--- config.mk ---
export PLATFORM = ihp-sg13g2
export DESIGN_NAME = muldiv_unit
export DESIGN_NICKNAME = d
export VERILOG_FILES = /design/src/rtl/muldiv_unit_pkg.sv /design/src/rtl/muldiv_unit.sv
export SDC_FILE = /design/constraint.sdc
export NUM_CORES = 1
export LEC_CHECK = 0
export BUFFER_PORTS_ARGS = -buffer_cell sg13g2_buf_2
export CAP_MARGIN = 20
export CORE_AREA = 20 20 365 368
export DETAILED_ROUTE_END_ITERATION = 8
export DIE_AREA = 0 0 385 388
export SLEW_MARGIN = 15
export SYNTH_ARGS = -nofsm -noshare
export SYNTH_HDL_FRONTEND = slang
export SYNTH_SLANG_ARGS = --single-unit
--- constraint.sdc ---
create_clock -name clock -period 6.7 [get_ports clock]
set_clock_uncertainty 0.1 [all_clocks]
set_input_delay 0.67 -clock clock [delete_from_list [all_inputs] [get_ports clock]]
set_output_delay 0.67 -clock clock [all_outputs]
set_load 0.05 [all_outputs]
--- src/rtl/muldiv_unit_pkg.sv ---
// muldiv_unit_pkg: op codes shared by the multiply/divide unit and its users
package muldiv_unit_pkg;
   typedef enum logic [2:0] {
      MULT  = 3'd0,
      MULTU = 3'd1,
      DIV   = 3'd2,
      DIVU  = 3'd3,
      MTHI  = 3'd4,
      MTLO  = 3'd5
   } muldiv_op_t;
   localparam int MULDIV_OPS = 6;
endpackage

--- src/rtl/muldiv_unit.sv ---
// muldiv_unit: iterative shift-add multiply / restoring divide with HI/LO registers
module muldiv_unit
   import muldiv_unit_pkg::*;
#(
   parameter int WIDTH    = 32,
   parameter bit FAST_MUL = 0
) (
   input  logic             clock,
   input  logic             reset,
   input  logic             start,
   input  muldiv_op_t       op,
   input  logic [WIDTH-1:0] a,
   input  logic [WIDTH-1:0] b,
   output logic             busy,
   output logic             done,
   output logic             dbz,
   output logic [WIDTH-1:0] hi,
   output logic [WIDTH-1:0] lo
);
   localparam int CW = $clog2(WIDTH) + 1;
   localparam logic [1:0] IDLE = 2'd0, RUN = 2'd1, FIX = 2'd2;
   logic [1:0] state;
   muldiv_op_t op_r;
   logic sa, sb;
   logic [WIDTH-1:0] ma, mb;
   logic [2*WIDTH-1:0] acc;
   logic [CW-1:0] cnt;
   logic sgn_in, a_neg, b_neg, is_mul, last, dz;
   logic [WIDTH-1:0] abs_a, abs_b, q, r, hi_fix, lo_fix;
   logic [WIDTH:0] msum, r_sh, diff;
   logic [2*WIDTH-1:0] step, prod;
   always_comb begin
      sgn_in = (op == MULT) || (op == DIV);
      a_neg  = sgn_in & a[WIDTH-1];
      b_neg  = sgn_in & b[WIDTH-1];
      abs_a  = a_neg ? -a : a;
      abs_b  = b_neg ? -b : b;
      is_mul = !op_r[1];
      // acc holds {partial product, multiplier} or {remainder, dividend/quotient}
      msum   = {1'b0, acc[2*WIDTH-1:WIDTH]} + {1'b0, acc[0] ? ma : '0};
      r_sh   = {acc[2*WIDTH-1:WIDTH], acc[WIDTH-1]};
      diff   = r_sh - {1'b0, mb};
      step   = !is_mul ? {diff[WIDTH] ? r_sh[WIDTH-1:0] : diff[WIDTH-1:0], acc[WIDTH-2:0], !diff[WIDTH]}
             : FAST_MUL ? {{WIDTH{1'b0}}, ma} * {{WIDTH{1'b0}}, mb}
             : {msum, acc[WIDTH-1:1]};
      last   = (is_mul && FAST_MUL) || (cnt == CW'(WIDTH - 1));
      dz     = (mb == '0);
      prod   = (sa ^ sb) ? -acc : acc;
      q      = acc[WIDTH-1:0];
      r      = acc[2*WIDTH-1:WIDTH];
      hi_fix = is_mul ? prod[2*WIDTH-1:WIDTH] : dz ? (sa ? -ma : ma) : (sa ? -r : r);
      lo_fix = is_mul ? prod[WIDTH-1:0] : dz ? '1 : ((sa ^ sb) ? -q : q);
      busy   = (state != IDLE);
   end
   always_ff @(posedge clock) begin
      if (reset) begin
         state <= IDLE;
         op_r  <= MULT;
         sa    <= 1'b0;
         sb    <= 1'b0;
         ma    <= '0;
         mb    <= '0;
         acc   <= '0;
         cnt   <= '0;
         done  <= 1'b0;
         dbz   <= 1'b0;
         hi    <= '0;
         lo    <= '0;
      end else begin
         done <= 1'b0;
         if (state == IDLE && start) begin
            if (op == MTHI) hi <= a;
            else if (op == MTLO) lo <= a;
            else if (!op[2]) begin
               op_r  <= op;
               sa    <= a_neg;
               sb    <= b_neg;
               ma    <= abs_a;
               mb    <= abs_b;
               acc   <= {{WIDTH{1'b0}}, op[1] ? abs_a : abs_b};
               cnt   <= '0;
               state <= (op[1] && b == '0) ? FIX : RUN;
            end
         end else if (state == RUN) begin
            acc <= step;
            cnt <= cnt + 1'b1;
            if (last) state <= FIX;
         end else if (state == FIX) begin
            hi    <= hi_fix;
            lo    <= lo_fix;
            done  <= 1'b1;
            dbz   <= !is_mul && dz;
            state <= IDLE;
         end
      end
   end
endmodule

==> reports/metrics.cfg, run 1 <==
[run_status]
run_status=complete, no violations

[global_routing]
antenna_found_initial=0
grt_pass1_wl_um=142000
grt_max_degree=9
grt_use_total_pct=8.09
overflow=0
grt_pass1_vias=19800

[worst_setup_path]
crit_path_start_kind=register
crit_type=reg -> reg
cp_data_required_time_ps=6710
critPathMaxFanout=8
crit_arrival_ps=3730
r2r_cells=19
crit_path_end_kind=register

[cts]
cts_buffers=31
h-tree-depth=2
ctsHoldBuffers=0
cts_resized=0
cts_root_buffer=buf_16
clock_sinks=205
path_clk_slew_ps=30
clockBufferDepth=3
cts_tree=done
insertion_delay_ps=260
postCtsSetupBuffers=0

[sta]
min_period_ps=3720
fin_crit_sh_pct=55.5
final.setup.tns_ps=0
hold_violations=0
slew_violations=0
fin_ws_ps=2980
fmax_ghz=0.269
drv_fanout=0
rsz0062_at_grt=no
relSlewSlack_pct=73.4
setup_violations=0
worst_pin_slew_ps=667

[placement]
port_buffers=136
globalplace.congestion=0.556
place_inst=3151
place_hpwl_um=79500
postPlaceCellArea_sq_um=37200
pre_cts_slack_ps=2950

[die]
fp.dieArea_sq_um=149000
coreArea_sq_um=119000
start_util_pct=29.9
die-height_um=388
fp.dieW_um=385
tapCellCount=0
rows=91
boundaryPins=137

[cells_and_area]
fillers=8059
layout_common_cells=nor2_1, a21oi_1, buf_1
final_common_cell=nor2_1
area.growth.synth_to_final_pct=9.16
finalInstanceArea_sq_um=38700
num_antenna_cells=0
fin_nets=3254
stdcell_count=3185
drive_above_1_share_pct=6.03

[yosys]
ys.warnings.count=1
synth_area_sq_um=35400
synth_area_per_cell_sq_um=12.2
ys_seq_area_share_pct=28.3
ys_types=38
ys_ff_latch=205
syn_inst=2906

[power]
total_power_mw=3.51
leakage_nw=5110
p_per_area_nw_per_um2=90.7
ir_worst_vdd_uv=3170

[drt]
dr.pass1.iters=5
wl_per_cell_um=30.0
routed_wl_um=95600
ant_nets=0
drt_iter0_markers=1163
routed_via_density=6.40
vias=20400
drc=0

[worst_hold_path]
hold_path_class=reg -> reg
min_path_cells=2

[flow_run]
maxCapViolations=0

-- area by class of cell --
type	instances	area [sq um]	area share [%]
Sequential cell	205	10000	26.0
Multi-Input combinational cell	2209	21700	56.2
Timing Repair Buffer	421	3300	8.54
Tie cell	205	1490	3.85
Inverter	111	606	1.57
Clock buffer	34	1520	3.93
-- routing by layer --
metal / routed length (um) / global-route usage (%)
Metal3: 45600 / 14.0
Metal2: 45700 / 18.7
Metal4: 4070 / 0.159
Metal5: 172 / 0
-- stage by stage --
stage	hold WS [ps]	utilization [%]
detailed placement	190	31.3
global placement	189	31.3
floorplan	193	-
CTS	201	32.6
global route	211	32.6
finish	196	32.6
-- sequential cells by signal, indices dropped and copies added (netlist names) --
name   cells
acc       64
hi        32
lo        32
ma        32
mb        32
cnt        6
state      2
dbz        1
done       1
op_r       1
sa         1
sb         1
-- worst max-delay path, stage by stage (launching register included) --
cell      delay (ps)
dfrbpq_1         210
buf_1            240
buf_1            200
buf_1            180
buf_1            200
a21o_1           120
nand4_1          120
a221oi_1         170
o21ai_1           90
a221oi_1         190
o21ai_1          250
nand4_1          110
nand4_1          260
o21ai_1          230
a221oi_1         150
nor4_2           260
a21oi_1          120
nor4_1           160
a21oi_1           60
a221oi_1         160
-- cell usage after synthesis (all sizes together) --
cell type | number | area, sq um
a21o | 49 | 622
a21oi | 367 | 3340
a221oi | 65 | 943
a22oi | 56 | 608
and2 | 47 | 426
and3 | 13 | 165
and4 | 7 | 102
buf | 380 | 3060
dfrbpq | 205 | 10000
inv | 111 | 606
mux2 | 15 | 272
mux4 | 2 | 76.2
nand2 | 220 | 1600
nand2b | 51 | 463
nand3 | 77 | 699
nand3b | 11 | 140
nand4 | 32 | 348
nor2 | 415 | 3010
nor2b | 41 | 376
nor3 | 126 | 1200
nor4 | 42 | 555
o21ai | 260 | 2360
or2 | 21 | 191
or3 | 12 | 152
or4 | 9 | 131
tiehi | 1 | 7.26
xnor2 | 208 | 3020
xor2 | 63 | 914
-- report_power, final --
part,internal [mW],total (mW),switching [mW]
combinational,0.210,0.612,0.402
sequential,1.72,1.76,0.0471
clock,0.727,1.13,0.400
total,2.65,3.51,0.849
-- cell families (layout without fill, tap and decap cells) --
kind of cell,Yosys count,count (layout),synth area share [%]
buffers and inverters,491,566,10.3
XOR/XNOR,271,271,11.1
multiplexers,17,17,0.983
AO/OA/AOI/OAI,797,797,22.2
AND/OR/NAND/NOR,1124,1124,27.0
other,1,205,0.0205
flip-flops,205,205,28.3
-- worst paths after layout --
kind | slack [ps] | to | from
worst max-delay path | 2980 | acc[63]$_SDFFE_PP0P_ | acc[0]$_SDFFE_PP0P_
worst min-delay path | 200 | hi[31]$_SDFFE_PP0P_ | hi[31]$_SDFFE_PP0P_
worst min register to register | 200 | hi[31]$_SDFFE_PP0P_ | hi[31]$_SDFFE_PP0P_
worst max register to register | 2980 | acc[63]$_SDFFE_PP0P_ | acc[0]$_SDFFE_PP0P_
Power figures use the tool's default switching activity.
==> run 2: changes to the inputs <==
==> constraint.sdc (replaced) <==
create_clock -name clock -period 3.4 [get_ports clock]
set_clock_uncertainty 0.1 [all_clocks]
set_input_delay 0.34 -clock clock [delete_from_list [all_inputs] [get_ports clock]]
set_output_delay 0.34 -clock clock [all_outputs]
set_load 0.05 [all_outputs]
==> run 2 against run 1 <==
Against the previous run:
- global-route usage is 0.27 points higher
- worst setup slack got worse by 2700 ps
- sequential cell count is the same
- register-to-register slack worse by 2700 ps
- power rose by 98%
- die area is the same
- non-clock buffer count up 54
- final area increased by 1.1%
- worst hold slack worse by 1.6 ps
- via count up 2.1%
- maximum frequency is 18% higher
- combinational power up 110%
- largest power group unchanged
==> reports/metrics.cfg, run 2 (same netlist as run 1, synthesis figures left out) <==
[run_status]
run_status=complete, no violations

[cts]
h-tree-depth=2  ; unchanged
cts_buffers=31  ; unchanged
path_clk_slew_ps=30  ; about the same
clock_sinks=205  ; unchanged
clockBufferDepth=3  ; unchanged
cts_root_buffer=buf_16
cts_tree=done
insertion_delay_ps=260  ; about the same

[cells_and_area]
finalInstanceArea_sq_um=39100  ; +1.1%
fin_nets=3308  ; +1.7%
num_antenna_cells=0  ; unchanged
drive_above_1_share_pct=6.42  ; +0.39 points
area.growth.synth_to_final_pct=10.4
largest_reg_flops=64  ; unchanged
layout_common_cells=nor2_1, a21oi_1, buf_1
final_common_cell=nor2_1
stdcell_count=3239  ; +1.7%
regMostFlops=acc
final_core_util_pct=33.0  ; +0.37 points
fillers=8077  ; +0.22%

[sta]
relSlewSlack_pct=74.1  ; +0.68 points
hold_slack_ps=195  ; -1.59 ps
fin_ws_ps=258  ; -2720 ps
slew_violations=0  ; unchanged
worst_pin_slew_ps=650  ; -17.0 ps
drv_fanout=0  ; unchanged
setup_violations=0  ; unchanged
hold_violations=0  ; unchanged
final.setup.tns_ps=0  ; unchanged
rsz0062_at_grt=no
fin_crit_sh_pct=92.4  ; +37 points
min_period_ps=3140  ; -576 ps
fmax_ghz=0.318  ; +18%

[worst_setup_path]
crit_arrival_ps=3160  ; -570 ps
cp_data_required_time_ps=3420  ; -3290 ps
r2r-end=acc[63]$_SDFFE_PP0P_
r2r-start=acc[0]$_SDFFE_PP0P_
critPathMostFrequentCell=nand4_1
crit_type=reg -> reg
rrSetupSlack_ps=260  ; -2720 ps
critPathSlowestCell=nor4_2
crit_path_start_kind=register
crit_start=acc[0]$_SDFFE_PP0P_
critPathMaxFanout=7  ; -1
r2r_cells=19  ; unchanged
cp_slowest_stage_delay_ps=240  ; -20 ps
cp_cell_sequence=buf_1, buf_1, nand3_1, nand4_1, a21o_1, nand4_1, buf_4, a221oi_1, buf_2, o21ai_1, nand4_1, nand4_1, o21ai_1, a221oi_1, nor4_2, a21oi_1, nor4_1, a21oi_1, a221oi_1
crit_path_end_kind=register

[worst_hold_path]
hp-start=hi[31]$_SDFFE_PP0P_
hold_path_class=reg -> reg
min_path_cells=2  ; unchanged
min_to=hi[31]$_SDFFE_PP0P_

[global_routing]
grt_pass1_vias=20000  ; +0.64%
overflow=0  ; unchanged
antenna_found_initial=0  ; unchanged
grt_pass1_wl_um=146000  ; +2.8%
grt_use_total_pct=8.36  ; +0.27 points
grt_max_degree=9  ; unchanged

[placement]
globalplace.congestion=0.556  ; unchanged
pre_cts_slack_ps=142  ; -2810 ps
place_hpwl_um=82200  ; +3.3%
port_buffers=136  ; unchanged
place_inst=3199  ; +1.5%
postPlaceCellArea_sq_um=37500  ; +1.0%

[drt]
routed_via_density=6.42  ; +0.35%
drt_iter0_markers=1370  ; +18%
ant_nets=0  ; unchanged
drc=0  ; unchanged
wl_per_cell_um=30.4  ; +1.3%
vias=20800  ; +2.1%
dr.pass1.iters=5  ; unchanged
routed_wl_um=98400  ; +3.0%

[die]
start_util_pct=29.9  ; unchanged
fp.dieW_um=385  ; unchanged
die-height_um=388  ; unchanged
rows=91  ; unchanged
coreArea_sq_um=119000  ; unchanged
boundaryPins=137  ; unchanged
fp.dieArea_sq_um=149000  ; unchanged
tapCellCount=0  ; unchanged

[power]
leakage_nw=5070  ; -0.81%
p_per_area_nw_per_um2=178  ; +96%
ir_worst_vdd_uv=6200  ; +96%
total_power_mw=6.96  ; +98%

[flow_run]
maxCapViolations=0  ; unchanged

## run 2: metal layers
metal	wire length [um]	vias to the layer above	share of wire [%]	GRT usage, %
Metal5	15	-	0.015	0
Metal1	-	10400	-	-
Metal2	45800	9621	47	19.3
Metal4	5330	8	5.4	0.210
Metal3	47300	764	48	14.4
## run 2: where the power goes
group / internal (mW) / switching, mW
combinational: 0.438 / 0.822
sequential: 3.38 / 0.0911
clock: 1.43 / 0.785
## run 2: worst max-delay path: cells and delay by family (launching register included)
kind	cells	cell delay, ps
buffers and inverters	4	560
AND/OR/NAND/NOR	7	1030
AO/OA/AOI/OAI	8	1110
flip-flops	1	200
## run 2: final cells by class
| type | instances | area [sq um] | share of cell area (%) |
|---|---|---|---|
| Inverter | 111 | 606 | 1.55 |
| Timing Repair Buffer | 475 | 3740 | 9.56 |
| Multi-Input combinational cell | 2209 | 21700 | 55.5 |
| Tie cell | 205 | 1490 | 3.80 |
| Sequential cell | 205 | 10000 | 25.7 |
| Clock buffer | 34 | 1520 | 3.89 |
## run 2: repair_timing
| action | 4_1_cts | 5_1_grt |
|---|---|---|
| endpoints found under the hold margin | 0 | 0 |
| resized for setup | 0 | 2 |
| hold buffers | 0 | 0 |
| setup endpoints to repair | 0 | 25 |
| setup buffers | 0 | 6 |
## run 2: worst max-delay path by stage
| stage | to | slack [ps] | cells after the start |
|---|---|---|---|
| 2_1_floorplan | hi[31]$_SDFFE_PP0P_ | 670 | 19 |
| 3_3_place_gp | acc[31]$_SDFFE_PP0P_ | 190 | 17 |
| 3_5_place_dp | acc[31]$_SDFFE_PP0P_ | 140 | 17 |
| 4_1_cts | hi[9]$_SDFFE_PP0P_ | 130 | 16 |
| 5_1_grt | hi[7]$_SDFFE_PP0P_ | 3 | 18 |
| 6_report | acc[63]$_SDFFE_PP0P_ | 260 | 19 |
==> run 3: changes to the inputs <==
--- a/config.mk
+++ b/config.mk
@@ -7,9 +7,10 @@
 export LEC_CHECK = 0
 export BUFFER_PORTS_ARGS = -buffer_cell sg13g2_buf_2
 export CAP_MARGIN = 20
-export CORE_AREA = 20 20 365 368
+export CORE_AREA = 20 20 271 274
 export DETAILED_ROUTE_END_ITERATION = 8
-export DIE_AREA = 0 0 385 388
+export DIE_AREA = 0 0 291 294
+export PLACE_DENSITY = 0.79
 export SLEW_MARGIN = 15
 export SYNTH_ARGS = -nofsm -noshare
 export SYNTH_HDL_FRONTEND = slang
==> run 3 against run 2 <==
Against the previous run:
- cell count decreased by 0.37%
- critical path depth unchanged
- maximum frequency decreased by 3.6%
- critical path type unchanged
- critical endpoint is now acc[62]$_SDFFE_PP0P_
- non-clock buffer count decreased by 12
- routed wire length decreased by 4.9%
==> reports/metrics.cfg, run 3 (same netlist as run 1, synthesis figures left out) <==
[worst_setup_path]
critPathMaxFanout=8  ; +1
rrSetupSlack_ps=140  ; -120 ps
crit_arrival_ps=3350  ; +190 ps
cp_data_required_time_ps=3490  ; +70 ps
r2r-start=acc[0]$_SDFFE_PP0P_
r2r_cells=19  ; unchanged
r2r-end=acc[62]$_SDFFE_PP0P_
crit_path_start_kind=register
crit_type=reg -> reg
crit_path_end_kind=register

[global_routing]
overflow=0  ; unchanged
antenna_found_initial=0  ; unchanged
grt_use_total_pct=13.9  ; +5.6 points
grt_max_degree=9  ; unchanged
grt_pass1_wl_um=141000  ; -3.3%
grt_pass1_vias=20300  ; +1.5%

[power]
internal-power_mw=5.14  ; -2.2%
pwr-share-comb_pct=18.5  ; +0.4 points
total_power_mw=6.81  ; -2.1%
leakage_nw=1650  ; -68%
clkPwrFrac_pct=30.5  ; -1.4 points
sw_frac_of_total_pct=24.5  ; +0.14 points
ir_worst_vdd_uv=4740  ; -24%
switchingPower_mw=1.67  ; -1.5%
p_per_area_nw_per_um2=175  ; -1.7%
seq_power_share_pct=51.0  ; +1.1 points

[die]
rows=66  ; -27%
die-height_um=294  ; -24%
fp.dieArea_sq_um=85600  ; -43%
tapCellCount=0  ; unchanged
fp.dieW_um=291  ; -24%
coreArea_sq_um=62500  ; -47%
boundaryPins=137  ; unchanged
start_util_pct=56.7  ; +27 points

[cts]
h-tree-depth=2  ; unchanged
cts_root_buffer=buf_8
clockBufferDepth=3  ; unchanged
clock_sinks=205  ; unchanged
insertion_delay_ps=320  ; +60 ps
cts_tree=done
cts_buffers=31  ; unchanged
ctsHoldBuffers=0  ; unchanged
path_clk_slew_ps=30  ; about the same

[drt]
routed_via_density=6.70  ; +4.3%
vias=21600  ; +4.0%
dr.pass1.iters=5  ; unchanged
drt_iter0_markers=1806  ; +32%
ant_nets=0  ; unchanged
wl_per_cell_um=29.0  ; -4.6%
drc=0  ; unchanged
routed_wl_um=93600  ; -4.9%

[cells_and_area]
num_antenna_cells=0  ; unchanged
largest_reg_flops=64  ; unchanged
multi_input_area_sq_um=21700  ; unchanged
regMostFlops=acc
area.growth.synth_to_final_pct=9.96
fin_nets=3296  ; -0.36%
drive_above_1_share_pct=6.57  ; +0.15 points
layout_common_cells=nor2_1, a21oi_1, buf_1
regArea_sq_um=10000  ; about the same
final_common_cell=nor2_1
fillers=3397  ; -58%

[sta]
min_period_ps=3260  ; +119 ps
fin_crit_sh_pct=95.9  ; +3.5 points
drv_fanout=0  ; unchanged
slew_violations=0  ; unchanged
worst_pin_slew_ps=562  ; -88.2 ps
fmax_ghz=0.307  ; -3.6%
relSlewSlack_pct=77.6  ; +3.5 points
fin_ws_ps=139  ; -119 ps
hold_violations=0  ; unchanged
setup_violations=0  ; unchanged
hold_slack_ps=143  ; -51.6 ps

[placement]
port_buffers=136  ; unchanged
place_hpwl_um=77000  ; -6.3%
globalplace.congestion=0.562  ; +1.1%
pre_cts_slack_ps=71.6  ; -70.8 ps

[flow_run]
maxCapViolations=0  ; unchanged

[worst_hold_path]
min_path_cells=2  ; unchanged
min_to=mb[5]$_SDFFE_PP0P_
hold_path_class=in -> reg
hp-start=reset

[run_status]
run_status=complete, no violations

==> run 3: timing repair <==
action	CTS	global route
setup buffers	0	11
setup endpoints to repair	0	32
resized for setup	0	5
==> run 3: worst max-delay path by stage <==
| stage | startpoint | endpoint | slack [ps] | cells after the start |
|---|---|---|---|---|
| after CTS | acc[0]$_SDFFE_PP0P_ | hi[9]$_SDFFE_PP0P_ | 30 | 16 |
| after global routing | acc[1]$_SDFFE_PP0P_ | hi[9]$_SDFFE_PP0P_ | -70 | 18 |
| final | acc[0]$_SDFFE_PP0P_ | acc[62]$_SDFFE_PP0P_ | 140 | 19 |
| after floorplan | acc[1]$_SDFFE_PP0P_ | hi[31]$_SDFFE_PP0P_ | 670 | 19 |
| after detailed placement | acc[0]$_SDFFE_PP0P_ | acc[63]$_SDFFE_PP0P_ | 70 | 17 |
| after global placement | acc[0]$_SDFFE_PP0P_ | acc[63]$_SDFFE_PP0P_ | 180 | 17 |
==> run 3: layout make-up <==
| cell class | count | share of cell area (%) |
|---|---|---|
| clock buffer | 34 | 3.62 |
| inverter | 111 | 1.56 |
| multi-input combinational | 2209 | 55.8 |
| sequential | 205 | 25.8 |
| tie | 205 | 3.82 |
| timing repair buffer | 463 | 9.46 |
==> run 3: critical path, stage by stage (launching register included) <==
cell,delay [ps]
dfrbpq_2,240
buf_2,150
buf_2,140
buf_1,150
buf_2,160
buf_1,170
a21oi_1,60
or4_1,240
nor2_1,110
nand4_1,140
o21ai_1,210
a22oi_1,170
o21ai_1,200
a221oi_1,150
nand3b_1,140
nand4_1,80
mux2_1,180
xnor2_1,110
a221oi_1,180
nor2_1,60
==> run 3: stage by stage <==
step	setup TNS [ps]	cells	cell area (sq um)	utilization (%)
after floorplan	0	3110	36900	-
after global placement	0	3182	37400	59.9
after detailed placement	0	3182	37400	59.9
after CTS	0	3216	38900	62.2
after global routing	-270	3227	39000	62.3
final	0	3227	39000	62.3
==> run 3: layer usage <==
metal / up-vias / routed length [um] / track usage, %
Metal1: 10400 / - / -
Metal2: 9973 / 41800 / 32.9
Metal3: 1250 / 42800 / 22.7
Metal4: 19 / 8800 / 1.36
Metal5: - / 140 / 0
==> run 3: power by group through the flow <==
stage	logic, mW	registers [mW]	clock network [mW]
floorplan	0.923	3.45	0
global placement	1.17	3.49	0
detailed placement	1.20	3.50	0
CTS	1.21	3.47	2.07
global route	1.36	3.48	2.16
finish	1.26	3.47	2.08
